### src/rtl/alu_exec_unit_if.sv
// alu_exec_unit_if: request/result bundle between the EX-stage control FSM and
//   the ALU execution unit.
// Ports (master = control side): start, op, a, b, shamt -> unit;
//   res_lo, res_hi, zero, busy, done, div_by_zero -> control.
interface alu_exec_unit_if #(
  parameter int WIDTH = 32,
  parameter int SHW   = 5
);
  logic             start;
  logic [2:0]       op;
  logic [WIDTH-1:0] a;
  logic [WIDTH-1:0] b;
  logic [SHW-1:0]   shamt;
  logic [WIDTH-1:0] res_lo;
  logic [WIDTH-1:0] res_hi;
  logic             zero;
  logic             busy;
  logic             done;
  logic             div_by_zero;

  modport master (
    output start, op, a, b, shamt,
    input  res_lo, res_hi, zero, busy, done, div_by_zero
  );

  modport slave (
    input  start, op, a, b, shamt,
    output res_lo, res_hi, zero, busy, done, div_by_zero
  );
endinterface

### src/rtl/alu_exec_unit.sv
// alu_exec_unit: EX-stage ALU. Single-cycle ops (ADD/SUB/OR/AND/SLT/SLL) finish
//   in 1 cycle; MULT (shift-add) and DIV (restoring) take WIDTH+1 cycles.
// Ports: clk, rst (async, active-high), bus (slave modport): start is only
//   sampled while busy=0; done pulses one cycle when res_* are written.
module alu_exec_unit #(
  parameter int WIDTH = 32,
  parameter int SHW   = 5
) (
  input  logic           clk,
  input  logic           rst,
  alu_exec_unit_if.slave bus
);

  localparam logic [2:0] OP_ADD  = 3'b000;
  localparam logic [2:0] OP_SUB  = 3'b001;
  localparam logic [2:0] OP_MULT = 3'b010;
  localparam logic [2:0] OP_DIV  = 3'b011;
  localparam logic [2:0] OP_OR   = 3'b100;
  localparam logic [2:0] OP_AND  = 3'b101;
  localparam logic [2:0] OP_SLT  = 3'b110;
  localparam logic [2:0] OP_SLL  = 3'b111;

  localparam logic [SHW:0] CNT_INIT = WIDTH[SHW:0];
  localparam logic [SHW:0] CNT_ONE  = {{SHW{1'b0}}, 1'b1};

  typedef enum logic [1:0] {S_IDLE, S_MUL, S_DIV, S_FIN} state_t;

  state_t           state_q;
  logic [WIDTH-1:0] a_q, b_q;
  // Shared iteration registers: MUL uses hi = partial product, lo = multiplier
  // (shifting out as product bits shift in); DIV uses hi = remainder,
  // lo = dividend (shifting out as quotient bits shift in).
  logic [WIDTH-1:0] acc_hi_q, acc_lo_q;
  logic [SHW:0]     cnt_q;
  logic [WIDTH-1:0] res_lo_q, res_hi_q;
  logic             zero_q, busy_q, done_q, dbz_q;

  logic [WIDTH-1:0] sc_res_d;
  logic [WIDTH:0]   mul_sum_d;
  logic [WIDTH-1:0] mul_hi_d, mul_lo_d;
  logic [WIDTH:0]   div_sh_d, div_diff_d;
  logic [WIDTH-1:0] div_rem_d, div_quo_d;

  // Single-cycle results are computed straight from the request operands and
  // registered at the acceptance edge.
  always_comb begin
    sc_res_d = '0;
    case (bus.op)
      OP_ADD: sc_res_d = bus.a + bus.b;
      OP_SUB: sc_res_d = bus.a - bus.b;
      OP_OR:  sc_res_d = bus.a | bus.b;
      OP_AND: sc_res_d = bus.a & bus.b;
      OP_SLT: sc_res_d = {{(WIDTH-1){1'b0}}, ($signed(bus.a) < $signed(bus.b))};
      OP_SLL: sc_res_d = bus.b << bus.shamt;
      default: sc_res_d = '0;
    endcase
  end

  // One shift-add step: add multiplicand if the current multiplier LSB is set,
  // then shift the whole 2*WIDTH accumulator right (carry enters at the top).
  always_comb begin
    mul_sum_d = {1'b0, acc_hi_q} + (acc_lo_q[0] ? {1'b0, a_q} : '0);
    {mul_hi_d, mul_lo_d} = {mul_sum_d, acc_lo_q[WIDTH-1:1]};
  end

  // One restoring-division step. The remainder stays below the divisor, so a
  // WIDTH+1 bit trial subtraction suffices; its MSB is the borrow.
  always_comb begin
    div_sh_d   = {acc_hi_q, acc_lo_q[WIDTH-1]};
    div_diff_d = div_sh_d - {1'b0, b_q};
    div_rem_d  = div_diff_d[WIDTH] ? div_sh_d[WIDTH-1:0] : div_diff_d[WIDTH-1:0];
    div_quo_d  = {acc_lo_q[WIDTH-2:0], ~div_diff_d[WIDTH]};
  end

  always_ff @(posedge clk or posedge rst) begin
    if (rst) begin
      state_q  <= S_IDLE;
      a_q      <= '0;
      b_q      <= '0;
      acc_hi_q <= '0;
      acc_lo_q <= '0;
      cnt_q    <= '0;
      res_lo_q <= '0;
      res_hi_q <= '0;
      zero_q   <= 1'b1;
      busy_q   <= 1'b0;
      done_q   <= 1'b0;
      dbz_q    <= 1'b0;
    end else begin
      done_q <= 1'b0;
      case (state_q)
        S_IDLE: begin
          if (bus.start) begin
            a_q    <= bus.a;
            b_q    <= bus.b;
            busy_q <= 1'b1;
            dbz_q  <= 1'b0;
            if (bus.op == OP_MULT) begin
              acc_hi_q <= '0;
              acc_lo_q <= bus.b;
              cnt_q    <= CNT_INIT;
              state_q  <= S_MUL;
            end else if (bus.op == OP_DIV && bus.b != '0) begin
              acc_hi_q <= '0;
              acc_lo_q <= bus.a;
              cnt_q    <= CNT_INIT;
              state_q  <= S_DIV;
            end else if (bus.op == OP_DIV) begin
              // Divide by zero: saturated quotient, dividend as remainder.
              res_lo_q <= '1;
              res_hi_q <= bus.a;
              zero_q   <= 1'b0;
              dbz_q    <= 1'b1;
              done_q   <= 1'b1;
              state_q  <= S_FIN;
            end else begin
              res_lo_q <= sc_res_d;
              res_hi_q <= '0;
              zero_q   <= (sc_res_d == '0);
              done_q   <= 1'b1;
              state_q  <= S_FIN;
            end
          end
        end
        S_MUL: begin
          acc_hi_q <= mul_hi_d;
          acc_lo_q <= mul_lo_d;
          cnt_q    <= cnt_q - CNT_ONE;
          if (cnt_q == CNT_ONE) begin
            res_lo_q <= mul_lo_d;
            res_hi_q <= mul_hi_d;
            zero_q   <= (mul_lo_d == '0);
            done_q   <= 1'b1;
            state_q  <= S_FIN;
          end
        end
        S_DIV: begin
          acc_hi_q <= div_rem_d;
          acc_lo_q <= div_quo_d;
          cnt_q    <= cnt_q - CNT_ONE;
          if (cnt_q == CNT_ONE) begin
            res_lo_q <= div_quo_d;
            res_hi_q <= div_rem_d;
            zero_q   <= (div_quo_d == '0);
            done_q   <= 1'b1;
            state_q  <= S_FIN;
          end
        end
        S_FIN: begin
          busy_q  <= 1'b0;
          state_q <= S_IDLE;
        end
        default: state_q <= S_IDLE;
      endcase
    end
  end

  assign bus.res_lo      = res_lo_q;
  assign bus.res_hi      = res_hi_q;
  assign bus.zero        = zero_q;
  assign bus.busy        = busy_q;
  assign bus.done        = done_q;
  assign bus.div_by_zero = dbz_q;

endmodule

### src/flat_wrapper.sv
// flat-port wrapper written by rule: the top's interface ports become plain ports
module alu_exec_unit_flat 
#(
  parameter int WIDTH = 32,
  parameter int SHW   = 5
)
  (clk, rst, bus_start, bus_op, bus_a, bus_b, bus_shamt, bus_res_lo, bus_res_hi, bus_zero, bus_busy, bus_done, bus_div_by_zero);
  alu_exec_unit_if #(.WIDTH(WIDTH), .SHW(SHW)) bus_i ();
  input  logic clk;
  input  logic rst;
  input wire logic [$bits(bus_i.start)-1:0] bus_start;
  input wire logic [$bits(bus_i.op)-1:0] bus_op;
  input wire logic [$bits(bus_i.a)-1:0] bus_a;
  input wire logic [$bits(bus_i.b)-1:0] bus_b;
  input wire logic [$bits(bus_i.shamt)-1:0] bus_shamt;
  output wire logic [$bits(bus_i.res_lo)-1:0] bus_res_lo;
  output wire logic [$bits(bus_i.res_hi)-1:0] bus_res_hi;
  output wire logic [$bits(bus_i.zero)-1:0] bus_zero;
  output wire logic [$bits(bus_i.busy)-1:0] bus_busy;
  output wire logic [$bits(bus_i.done)-1:0] bus_done;
  output wire logic [$bits(bus_i.div_by_zero)-1:0] bus_div_by_zero;
  assign bus_i.start = bus_start;
  assign bus_i.op = bus_op;
  assign bus_i.a = bus_a;
  assign bus_i.b = bus_b;
  assign bus_i.shamt = bus_shamt;
  assign bus_res_lo = bus_i.res_lo;
  assign bus_res_hi = bus_i.res_hi;
  assign bus_zero = bus_i.zero;
  assign bus_busy = bus_i.busy;
  assign bus_done = bus_i.done;
  assign bus_div_by_zero = bus_i.div_by_zero;
  alu_exec_unit #(.WIDTH(WIDTH), .SHW(SHW)) u_core (.clk(clk), .rst(rst), .bus(bus_i));
endmodule
### config.mk
export PLATFORM = ihp-sg13g2
export DESIGN_NAME = alu_exec_unit_flat
export DESIGN_NICKNAME = d
export VERILOG_FILES = /design/src/rtl/alu_exec_unit_if.sv /design/src/rtl/alu_exec_unit.sv /design/src/flat_wrapper.sv
export SDC_FILE = /design/constraint.sdc
export NUM_CORES = 1
export LEC_CHECK = 0
export BUFFER_PORTS_ARGS = -buffer_cell sg13g2_buf_2
export CAP_MARGIN = 0
export CORE_ASPECT_RATIO = 0.75
export CORE_MARGIN = 22
export CORE_UTILIZATION = 30
export CTS_CLUSTER_SIZE = 8
export DETAILED_ROUTE_END_ITERATION = 8
export SYNTH_ARGS = -nofsm -noshare
export SYNTH_HDL_FRONTEND = slang
export SYNTH_SLANG_ARGS = --single-unit
### constraint.sdc
create_clock -name clk -period 9.59 [get_ports clk]
set_input_delay 0.4795 -clock clk [delete_from_list [all_inputs] [get_ports clk]]
set_output_delay 0.4795 -clock clk [all_outputs]
set_load 0.02 [all_outputs]
Word-level counts from Yosys, hierarchy flattened

Cells that the tools add are included.
Widths: inputs -> output; s select.

Add/subtract/negate cells: 5
Magnitude comparators: 1
Equal/unequal tests: 18
Shifts and indexed selects: 1
Muxes and demuxes: 51
Bitwise logic cells: 3
Reductions and logical operators: 17

Operators with widths:

| cell               | number |
|---|---|
| $mux 32            | 20 |
| $pmux 32 s3        | 4 |
| $pmux 32 s6        | 1 |
| $logic_not 32->1   | 3 |
| $add 32x33->33     | 1 |
| $sub 33x32->33     | 1 |
| $add 32x32->32     | 1 |
| $and 32x32->32     | 1 |
| $lt 32x32->1       | 1 |
| $or 32x32->32      | 1 |
| $reduce_bool 32->1 | 1 |
| $shl 32x5->32      | 1 |
| $sub 32x32->32     | 1 |
| $mux 6             | 3 |
| $mux 1             | 15 |
| $eq 3x3->1 const B | 4 |
| $pmux 6 s2         | 1 |
| $eq 3x2->1 const B | 2 |
| $eq 6x1->1 const B | 1 |
| $mux 2             | 3 |
| $ne 2x1->1 const B | 3 |
| $ne 2x2->1 const B | 3 |
| $pmux 2 s3         | 1 |
| $reduce_and 2->1   | 3 |
| 16 further kinds   | 20 |

Flip-flop bits (word level): 204
Bits of input ports: 75
Output and inout bits: 68
Word-level logic and storage cells: 108

Logic depth before layout (Yosys ltp)

Gate-level depths: netlist of run 1.

Depth after elaboration: 8
Mapped depth: 22
Gate-level depth less buffers: 17

Worst setup path before layout of run 1

No wires, ideal clock.

Kind: input -> register
From: input bus_b[5]
To: register u_core.zero_q, in the netlist u_core.bus.zero
Library setup time: 136 ps
Data arrival time: 2,811 ps
Data required time: 9,454 ps
Setup slack: 6,643 ps
Cell stages on the path: 21
Path buffers: 4
Cell sequence: buf_2 -> xnor2_1 -> nand3_1 -> or4_1 -> and4_1 -> o21ai_1 -> buf_4 -> o21ai_1 -> and4_1 -> buf_8 -> nor4_1 -> nor4_2 -> a221oi_1 -> buf_4 -> or3_1 -> a21oi_1 -> or3_1 -> a221oi_1 -> nand3_1 -> nor3_1 -> a221oi_1

Word-level cells in the longest chain between the ends: 8
Elaborated cells on any way between the ends: 17
Those cells by class: add/sub (2); order compare (1); eq/ne (1); shift (1); mux (6); bitwise (2); reduce/logical (4)

RTL lines:

| item                                         | RTL line             | RTL |
|---|---|---|
| start: declaration                           | flat_wrapper.sv:14   | `input wire logic [$bits(bus_i.b)-1:0] bus_b;` |
| $sub 32x32->32, or another cell as far along | alu_exec_unit.sv:50  | `OP_SUB: sc_res_d = bus.a - bus.b;` |
| $pmux 32 s6                                  | alu_exec_unit.sv:48  | `case (bus.op)` |
| $logic_not 32->1                             | alu_exec_unit.sv:119 | `zero_q <= (sc_res_d == '0);` |
| $mux 1                                       | alu_exec_unit.sv:108 | `end else if (bus.op == OP_DIV) begin` |
| $mux 1                                       | alu_exec_unit.sv:103 | `end else if (bus.op == OP_DIV && bus.b != '0) begin` |
| $mux 1                                       | alu_exec_unit.sv:98  | `if (bus.op == OP_MULT) begin` |
| $mux 1                                       | alu_exec_unit.sv:93  | `if (bus.start) begin` |
| $pmux 1 s3                                   | alu_exec_unit.sv:91  | `case (state_q)` |
| end signal: assignment                       | alu_exec_unit.sv:119 |  |
| end signal: assignment                       | alu_exec_unit.sv:132 | `zero_q <= (mul_lo_d == '0);` |
| end signal: assignment                       | alu_exec_unit.sv:144 | `zero_q <= (div_quo_d == '0);` |
| end: declaration                             | alu_exec_unit.sv:36  | `logic zero_q, busy_q, done_q, dbz_q;` |

Parallel ways exist; a longest one is shown, timed or not. The select of a mux whose other input is x is not followed.
A chain may end at the register's enable or synchronous reset.

Final worst setup path of run 1

From: register u_core.acc_lo_q[31]
To: register u_core.res_hi_q[1], in the netlist u_core.bus.res_hi[1]

Word-level cells in the longest chain between the ends: 4

RTL lines:

| item                     | RTL line             | RTL |
|---|---|---|
| start: declaration       | alu_exec_unit.sv:33  | `logic [WIDTH-1:0] acc_hi_q, acc_lo_q;` |
| start signal: assignment | alu_exec_unit.sv:100 | `acc_lo_q <= bus.b;` |
| start signal: assignment | alu_exec_unit.sv:105 | `acc_lo_q <= bus.a;` |
| start signal: assignment | alu_exec_unit.sv:127 | `acc_lo_q <= mul_lo_d;` |
| $sub 33x32->33           | alu_exec_unit.sv:70  | `div_diff_d = div_sh_d - {1'b0, b_q};` |
| $mux 32                  | alu_exec_unit.sv:71  | `div_rem_d = div_diff_d[WIDTH] ? div_sh_d[WIDTH-1:0] : div_diff_d[WIDTH-1:0];` |
| $mux 32                  | alu_exec_unit.sv:141 | `if (cnt_q == CNT_ONE) begin` |
| $pmux 32 s3              | alu_exec_unit.sv:91  |  |
| end signal: assignment   | alu_exec_unit.sv:111 | `res_hi_q <= bus.a;` |
| end signal: assignment   | alu_exec_unit.sv:131 | `res_hi_q <= mul_hi_d;` |
| end signal: assignment   | alu_exec_unit.sv:143 | `res_hi_q <= div_rem_d;` |
| end: declaration         | alu_exec_unit.sv:35  | `logic [WIDTH-1:0] res_lo_q, res_hi_q;` |

No other way between the ends. The select of a mux whose other input is x is not followed.

==> results of run 1 <==
placed cells by master, fill, tap and decap left out, types with 7 or more instances in the layout:
cell      synthesis  final
a21o_1           35     35
a21oi_1         205    205
a221oi_1         82     82
a22oi_1         127    127
and2_1           56     56
and3_1           12     12
and4_1           11     11
buf_1           270    273
buf_16            0     33
buf_2            63    142
dfrbpq_1        204    204
inv_1           139    139
mux2_1          146    146
nand2_1         327    327
nand2b_1         83     83
nand3_1          86     86
nand3b_1         29     29
nand4_1          59     59
nor2_1          224    224
nor2b_1          73     73
nor3_1           52     52
nor4_1           45     45
nor4_2            7      7
o21ai_1         316    316
or2_1            36     36
or3_1            10     10
or4_1             9      9
xnor2_1         103    103
xor2_1           47     47
flip-flops by register name, summed over array words and instances, names as in the netlist:
name and flops:
u_core.bus.res_hi 32, u_core.bus.div_by_zero 1, u_core.acc_hi_q 32, u_core.cnt_q 6
u_core.a_q 32, u_core.acc_lo_q 32, u_core.bus.busy 1, u_core.state_q 2
u_core.bus.res_lo 32, u_core.b_q 32, u_core.bus.done 1, u_core.bus.zero 1
area by class of cell:
cell class | count | share of cell area, %
clock buffer | 33 | 3.92
clock inverter | 1 | 0.0285
inverter | 143 | 2.05
multi-input combinational | 2200 | 59.3
sequential | 204 | 26.1
timing repair buffer | 415 | 8.55
worst max-delay path by stage:
stage | startpoint | endpoint | slack (ns) | cells after the start
finish | u_core.acc_lo_q[31]$_DFFE_PP0P_ | u_core.bus.res_hi[1]$_DFFE_PP0P_ | 5.67 | 19
global route | u_core.acc_lo_q[31]$_DFFE_PP0P_ | u_core.bus.res_hi[5]$_DFFE_PP0P_ | 5.40 | 19
CTS | u_core.acc_lo_q[31]$_DFFE_PP0P_ | u_core.bus.res_hi[5]$_DFFE_PP0P_ | 5.80 | 19
detailed placement | u_core.acc_lo_q[31]$_DFFE_PP0P_ | u_core.bus.res_hi[2]$_DFFE_PP0P_ | 5.83 | 19
global placement | u_core.acc_lo_q[31]$_DFFE_PP0P_ | u_core.bus.res_hi[10]$_DFFE_PP0P_ | 5.92 | 19
floorplan | rst | u_core.a_q[0]$_DFFE_PP0P_ | 5.45 | 1
layer usage:
metal / up-vias / share of wire (%) / global-route usage, %
Metal5: - / 1.5 / 0.305
Metal4: 87 / 5.0 / 0.260
Metal3: 877 / 48 / 15.4
Metal2: 10100 / 46 / 19.4
Metal1: 10400 / - / -
logic make-up after synthesis:
kind of cell,Yosys count,synth area share [%]
xor gates and xnor gates,150,5.94
muxes,150,7.64
buffers and inverters,514,10.9
DFF,204,27.3
and+or+nand+nor,1129,26.9
AOI/OAI and AO/OA,771,21.4
power by group through the flow:
stage | Combinational, mW | Clock [mW] | Sequential (mW)
2_1_floorplan | 2.04 | 0 | 1.93
3_3_place_gp | 2.57 | 0 | 2.03
3_5_place_dp | 2.58 | 0 | 2.03
4_1_cts | 2.59 | 0.784 | 2.02
5_1_grt | 2.87 | 0.820 | 2.07
6_report | 2.63 | 0.783 | 2.02
critical path, delay by kind of cell (launching register included):
kind / cells / cell delay [ns]
AOI/OAI and AO/OA: 9 / 1.60
xor gates and xnor gates: 1 / 0.09
buffers and inverters: 2 / 0.54
DFF: 1 / 0.37
and+or+nand+nor: 7 / 1.17
==> flow_metrics.tcl, run 1 <==
set metrics [dict create \
    outcome "finished clean" \
    min_from "u_core.bus.res_hi[26]$_DFFE_PP0P_" \
    max_stage_delay_ns 0.37 \
    grt-ovfl-total 0 \
    crit_required_ns 9.71 \
    synth_area_leaders "dfrbpq_1 (27%), o21ai_1 (7.8%), mux2_1 (7.2%), nand2_1 (6.5%), buf_1 (5.3%)" \
    antenna_found_initial 0 \
    p_sw_share_pct 39.6 \
    dp.cells 2962 \
    p_total_mw 5.43 \
    period_minus_slack_ns 3.92 \
    crit_type "flop to flop" \
    synthCells 2918 \
    num_vias 21500 \
    period_share_pct 40.9 \
    r2r-start "u_core.acc_lo_q[31]$_DFFE_PP0P_" \
    tns_ns 0 \
    numPortBuffers 142 \
    synth_flop_cell "dfrbpq_1" \
    ys_seq_area_share_pct 27.3 \
    wire_per_inst_um 36.5 \
    rrSetupSlack_ns 5.67 \
    worst-endpoint-arrival_ns 4.04 \
    die_w_um 448 \
    p_int_mw 3.27 \
    yosysTopAreaCellShare_pct 27.3 \
    relSlewSlack_pct 73.3 \
    multi_input_area_mm2 0.0227 \
    tightest_slew_ns 0.668 \
    grt_pass1_wl_um 158000 \
    path_max_fanout 8 \
    rr_worst_depth 19 \
    leakage_nw 5280 \
    drc 0 \
    p_clk_share_pct 14.4 \
    synth_seq_cells 204 \
    clock_path_buffers 3 \
    root_buffer "buf_16" \
    post-route-util_pct 31.8 \
    r2r-end "u_core.bus.res_hi[1]$_DFFE_PP0P_" \
    p_sw_mw 2.15 \
    rsz0062_at_grt "false" \
    final_nets 3070 \
    cts_setup_buffers 0 \
    fin_ws_ns 5.67 \
    skew_ns 0.00934 \
    antenna_left 0 \
    min_to "u_core.bus.res_hi[26]$_DFFE_PP0P_" \
    grt_pass1_vias 21000 \
    fin_cells 2996 \
    power_frac_seq_pct 37.2 \
    clk_latency_ns 0.26 \
    grt_max_degree 9 \
    numCtsBuffers 31 \
    finalHoldViolations 0 \
    wl_metal2_um 50000 \
    syn_avg_cell_area_um2 12.6 \
    die-area_mm2 0.155 \
    start_util_pct 30.4 \
    synth_top_area_cell "dfrbpq_1" \
    core_mm2 0.120 \
    netlist_top_cells_count "nand2_1 (327), o21ai_1 (316), buf_1 (270)" \
    finalWirelength_um 109000 \
    power.density_mw_per_mm2 142 \
    cts_resized 0 \
    end_kind "flop" \
    num_rows 79 \
    vias_per_cell 7.16 \
    cts_sinks 204 \
    path_cells "nand2b_2, a221oi_1, a221oi_1, nor3_2, o21ai_1, a221oi_1, o21ai_1, nand4_1, a21oi_1, nor4_1, nor4_2, a21oi_2, nor3_2, buf_1, buf_1, o21ai_1, xnor2_1, nand2_1, a22oi_1" \
    tritoncts "done" \
    synth_most_common_cell "nand2_1" \
    first_pass_iters 5 \
    yosys_warnings 1 \
    drt-initial-drc-count 1419 \
    metal4WireLength_um 5500 \
    num_antenna_cells 0 \
    cp-start-kind "flop" \
    hpwl_um 90800 \
    routabilityCongestion 0.579 \
    grtUsageTotal_pct 8.77 \
    p_comb_share_pct 48.4 \
    drv_cap 0 \
    area_growth_pct 4.30 \
    taps 0 \
    setup_viol_count_final 0 \
    postPlaceCellArea_mm2 0.0367 \
    drive_gt1_share_pct 6.78 \
    drv_slew 0 \
    hp-class "flop to flop" \
    cp_slowest_cell "dfrbpq_1" \
    finalHoldWorstSlack_ns 0.296 \
    ctsHtreeMaxLevel 2 \
    hold_depth 2 \
    fillers 8201 \
    drv_fanout 0 \
    dpl_worst_slack_ns 5.83 \
    design_area_mm2 0.0382 \
    metal3WireLength_um 52200 \
    ir_drop_mv 3.72 \
    synthesis.area_mm2 0.0367 \
    cts-hold-fix-buffers 0 \
    fmax_mhz 255 \
    clkSlewWorstSetupHoldPaths_ns 0.03 \
    synth.distinct_cells 39 \
    seq_area_mm2 0.00999 \
    die_h_um 347 \
    io_pins 143 \
    syn_nets 2993 \
]
No activity file was read; power rests on OpenSTA's default activity.
==> run 2: changes to the inputs <==
clock period = 4.1 ns   (was 9.59 ns; I/O delays follow)
==> run 2 against run 1 <==
Against the previous run: via count down 0.45%; utilization is 0.11 points higher; clock power is 130% higher; sequential share of layout area is 0.091 points lower; sequential power rose by 130%; setup slack lost 5.2 ns; critical path type unchanged; largest power group unchanged.
==> flow_metrics.tcl, run 2 (synthesis gave the netlist of run 1 again) <==
set metrics [dict create \
    wl_metal2_um 50100 \
    antenna_found_initial 0 \
    fin_ws_ns 0.477 \
    clock_path_buffers 3 \
    area_growth_pct 4.67 \
    cts_setup_buffers 0 \
    clk_latency_ns 0.26 \
    taps 0 \
    root_buffer "buf_16" \
    hpwl_um 90700 \
    design_area_mm2 0.0384 \
    cts-hold-fix-buffers 0 \
    antenna_left 0 \
    final_cell_mix "nand2_1 (327), o21ai_1 (316), buf_1 (284)" \
    rr_worst_depth 18 \
    cp-start-kind "flop" \
    period_minus_slack_ns 3.62 \
    clkSlewWorstSetupHoldPaths_ns 0.03 \
    crit_type "flop to flop" \
    core_mm2 0.120 \
    wire_per_inst_um 36.2 \
    relSlewSlack_pct 64.5 \
    num_vias 21400 \
    path_max_fanout 8 \
    metal3WireLength_um 52000 \
    finalHoldViolations 0 \
    drt-initial-drc-count 1537 \
    period_share_pct 88.4 \
    crit_required_ns 4.22 \
    metal4WireLength_um 5360 \
    grt_pass1_wl_um 157000 \
    ir_drop_mv 15.0 \
    final_nets 3087 \
    top_layer_used "Metal5" \
    numPortBuffers 142 \
    num_antenna_cells 0 \
    power.density_mw_per_mm2 332 \
    hp-class "input port to flop" \
    drive_gt1_share_pct 6.94 \
    drv_fanout 0 \
    end_kind "flop" \
    p_total_mw 12.7 \
    grt-ovfl-total 0 \
    io_pins 143 \
    tns_ns 0 \
    die_w_um 448 \
    ctsHtreeMaxLevel 2 \
    die-area_mm2 0.155 \
    cts_sinks 204 \
    grt_max_degree 9 \
    grtUsageTotal_pct 8.76 \
    dpl_worst_slack_ns 0.563 \
    drv_slew 0 \
    tritoncts "done" \
    post-route-util_pct 31.9 \
    cts_resized 0 \
    rsz0062_at_grt "false" \
    tightest_slew_ns 0.889 \
    finalWirelength_um 109000 \
    vias_per_cell 7.09 \
    postPlaceCellArea_mm2 0.0369 \
    num_rows 79 \
    setup_viol_count_final 0 \
    leakage_nw 5270 \
    drv_cap 0 \
    final_common_cell "nand2_1" \
    drc 0 \
    numCtsBuffers 31 \
    skew_ns 0.0111 \
    fmax_mhz 276 \
    grt_pass1_vias 20900 \
    die_h_um 347 \
    start_util_pct 30.4 \
    worst-endpoint-arrival_ns 3.75 \
    hold_depth 2 \
    routabilityCongestion 0.604 \
    first_pass_iters 5 \
    outcome "finished clean" \
]
==> run 2: changes by cell type in the layout (fill, tap and decap cells not counted), sizes merged <==
cell,before,now
buf,448,465
==> run 2: path summary, 6_finish.rpt <==
path / from / to / slack [ns]
max: u_core.acc_hi_q[16]$_DFFE_PP0P_ / u_core.bus.res_hi[10]$_DFFE_PP0P_ / 0.48
min in group asynchronous: rst / u_core.state_q[0]$_DFFE_PP0P_ / 0.51
max reg2reg: u_core.acc_hi_q[16]$_DFFE_PP0P_ / u_core.bus.res_hi[10]$_DFFE_PP0P_ / 0.48
max in group asynchronous: rst / u_core.acc_lo_q[5]$_DFFE_PP0P_ / 2.61
min: bus_a[10] / u_core.a_q[10]$_DFFE_PP0P_ / 0.16
min reg2reg: u_core.bus.res_hi[2]$_DFFE_PP0P_ / u_core.bus.res_hi[2]$_DFFE_PP0P_ / 0.29
==> run 2: final cells by class <==
type,instances,area (µm²)
Clock buffer,33,1500
Clock inverter,1,10.9
Fill cell,8170,82000
Inverter,143,786
Multi-Input combinational cell,2200,22700
Sequential cell,204,9990
Timing Repair Buffer,432,3400
==> run 2: metrics by stage <==
stage | instances | hold slack, ns
2_1_floorplan | 2918 | 0.279
3_3_place_gp | 2979 | 0.272
3_5_place_dp | 2979 | 0.281
4_1_cts | 3013 | 0.119
5_1_grt | 3013 | 0.128
6_report | 3013 | 0.158
==> run 2: layer usage <==
layer	track usage [%]	vias to the layer above
Metal1	-	10400
Metal3	15.3	856
Metal5	0.429	-
Metal2	19.5	10000
Metal4	0.0966	75
==> run 2: critical path: stages (launching register included) <==
cell	delay (ns)
dfrbpq_1	0.26
nand2b_2	0.15
nand4_1	0.14
nor4_2	0.21
nand4_1	0.23
nand4_1	0.10
nand4_1	0.15
o21ai_1	0.37
nand4_1	0.19
a21oi_1	0.16
nor4_1	0.11
nor4_2	0.24
a21oi_2	0.08
nor3_2	0.35
buf_1	0.30
o21ai_1	0.11
xnor2_1	0.10
nand2_1	0.11
a22oi_1	0.10
==> run 2: where the power goes <==
part	switching, mW	internal (mW)	total [mW]
Sequential	0.675	4.07	4.74
Combinational	3.74	2.44	6.18
Clock	0.650	1.17	1.83
==> run 3: changes to the inputs <==
MAX_ROUTING_LAYER = Metal4   (was default)
clock period = 4.3 ns   (was 4.1 ns; I/O delays follow)
==> run 3 against run 2 <==
Against the previous run: sequential power fell by 4.6%; combinational power fell by 5.2%; clock skew fell by 0.0014 ns; first-iteration DRC count fell by 2.7%; die area did not move; sequential share of layout area barely moved; sequential cell count did not move; largest power group unchanged; critical path depth rose by 2.
==> flow_metrics.tcl, run 3 (synthesis gave the netlist of run 1 again) <==
set metrics [dict create \
    fillers 8126 \
    outcome "finished clean" \
    antenna_found_initial 0 \
    cts-hold-fix-buffers 0 \
    hpwl_um 90500 \
    core_mm2 0.120 \
    drt-initial-drc-count 1496 \
    numCtsBuffers 31 \
    start_util_pct 30.4 \
    grt_pass1_vias 21200 \
    tightest_slew_ns 0.647 \
    final_nets 3083 \
    drc 0 \
    p_clk_share_pct 14.5 \
    num_rows 79 \
    grt-ovfl-total 0 \
    drive_gt1_share_pct 6.78 \
    p_sw_share_pct 39.6 \
    max_stage_delay_ns 0.29 \
    taps 0 \
    finalHoldViolations 0 \
    finalWirelength_um 110000 \
    cts_resized 0 \
    vias_per_cell 7.12 \
    antenna_left 0 \
    crit_type "flop to flop" \
    io_pins 143 \
    hp-class "input port to flop" \
    power_frac_seq_pct 37.2 \
    clock_path_buffers 3 \
    tns_ns 0 \
    dpl_worst_slack_ns 0.739 \
    drv_cap 0 \
    path_cells "buf_1, nor2b_1, a221oi_1, a21oi_1, nor3_2, o21ai_1, a221oi_1, o21ai_1, nand4_1, a21oi_1, nor4_1, nor4_2, a21o_2, a21oi_2, buf_1, buf_1, o21ai_1, xnor2_1, nand2_1, a22oi_1" \
    period_minus_slack_ns 3.65 \
    tritoncts "done" \
    numPortBuffers 142 \
    die_h_um 347 \
    design_area_mm2 0.0383 \
    end_kind "flop" \
    fin_ws_ns 0.653 \
    drv_fanout 0 \
    ir_drop_mv 12.5 \
    root_buffer "buf_16" \
    clk_latency_ns 0.26 \
    crit_required_ns 4.42 \
    grt_max_degree 9 \
    p_int_mw 7.32 \
    p_comb_share_pct 48.3 \
    cts_setup_buffers 0 \
    die_w_um 448 \
    setup_viol_count_final 0 \
    grtUsageTotal_pct 12.2 \
    clkSlewWorstSetupHoldPaths_ns 0.03 \
    num_vias 21400 \
    relSlewSlack_pct 74.2 \
    rsz0062_at_grt "false" \
    postPlaceCellArea_mm2 0.0368 \
    cp-start-kind "flop" \
    first_pass_iters 5 \
    wire_per_inst_um 36.4 \
    period_share_pct 84.8 \
    worst-endpoint-arrival_ns 3.77 \
    routabilityCongestion 0.775 \
    ctsHtreeMaxLevel 2 \
    p_sw_mw 4.81 \
    area_growth_pct 4.58 \
    fmax_mhz 274 \
    final_cell_mix "nand2_1 (327), o21ai_1 (316), buf_1 (285)" \
    final_common_cell "nand2_1" \
    die-area_mm2 0.155 \
    cp_slowest_cell "a221oi_1" \
    cts_sinks 204 \
    skew_ns 0.00970 \
    grt_pass1_wl_um 160000 \
    drv_slew 0 \
    leakage_nw 5290 \
    path_max_fanout 8 \
    power.density_mw_per_mm2 317 \
    num_antenna_cells 0 \
    p_total_mw 12.1 \
]
==> run 3: worst paths after layout <==
| kind | start | to | slack [ns] | cells after the start |
|---|---|---|---|---|
| worst max-delay path | u_core.acc_hi_q[3]$_DFFE_PP0P_ | u_core.bus.res_hi[2]$_DFFE_PP0P_ | 0.65 | 20 |
| worst min-delay path | bus_a[15] | u_core.a_q[15]$_DFFE_PP0P_ | 0.17 | 2 |
| worst max register to register | u_core.acc_hi_q[3]$_DFFE_PP0P_ | u_core.bus.res_hi[2]$_DFFE_PP0P_ | 0.65 | 20 |
| worst min register to register | u_core.a_q[23]$_DFFE_PP0P_ | u_core.a_q[23]$_DFFE_PP0P_ | 0.28 | 2 |
| max in group asynchronous | rst | u_core.a_q[10]$_DFFE_PP0P_ | 2.84 | 6 |
| min in group asynchronous | rst | u_core.a_q[29]$_DFFE_PP0P_ | 0.37 | 2 |
==> run 3: metrics by stage <==
stage	utilization, %	hold WS, ns	std cells
3_3_place_gp	30.6	0.271	2975
4_1_cts	31.8	0.130	3009
6_report	31.8	0.172	3009
5_1_grt	31.8	0.137	3009
3_5_place_dp	30.6	0.278	2975
2_1_floorplan	-	0.279	2918
==> run 3: per-layer routing <==
layer   wire [µm]  vias to the layer above  GRT usage [%]
Metal5          0                        -              -
Metal3      53700                      776           15.8
Metal1          -                    10400              -
Metal4       4930                        0         0.0725
Metal2      51100                    10300           19.8
==> run 3: critical path, delay by kind of cell, from the launching register on <==
kind	cells	cell delay (ns)
flops	1	0.22
simple gates	6	0.96
buf+inv	3	0.64
compound gates	10	1.57
xor+xnor	1	0.10
==> run 3: layout make-up <==
class	instances	area [µm²]	area share, %
timing repair buffer	428	3370	8.79
multi-input combinational	2200	22700	59.2
clock inverter	1	10.9	0.0284
sequential	204	9990	26.1
inverter	143	786	2.05
clock buffer	33	1500	3.90
==> run 3: power by group through the flow <==
stage	clock [mW]	sequential [mW]	combinational, mW
finish	1.76	4.52	5.86
detailed placement	0	4.53	5.75
floorplan	0	4.30	4.55
global route	1.84	4.61	6.43
global placement	0	4.52	5.71
CTS	1.76	4.52	5.78
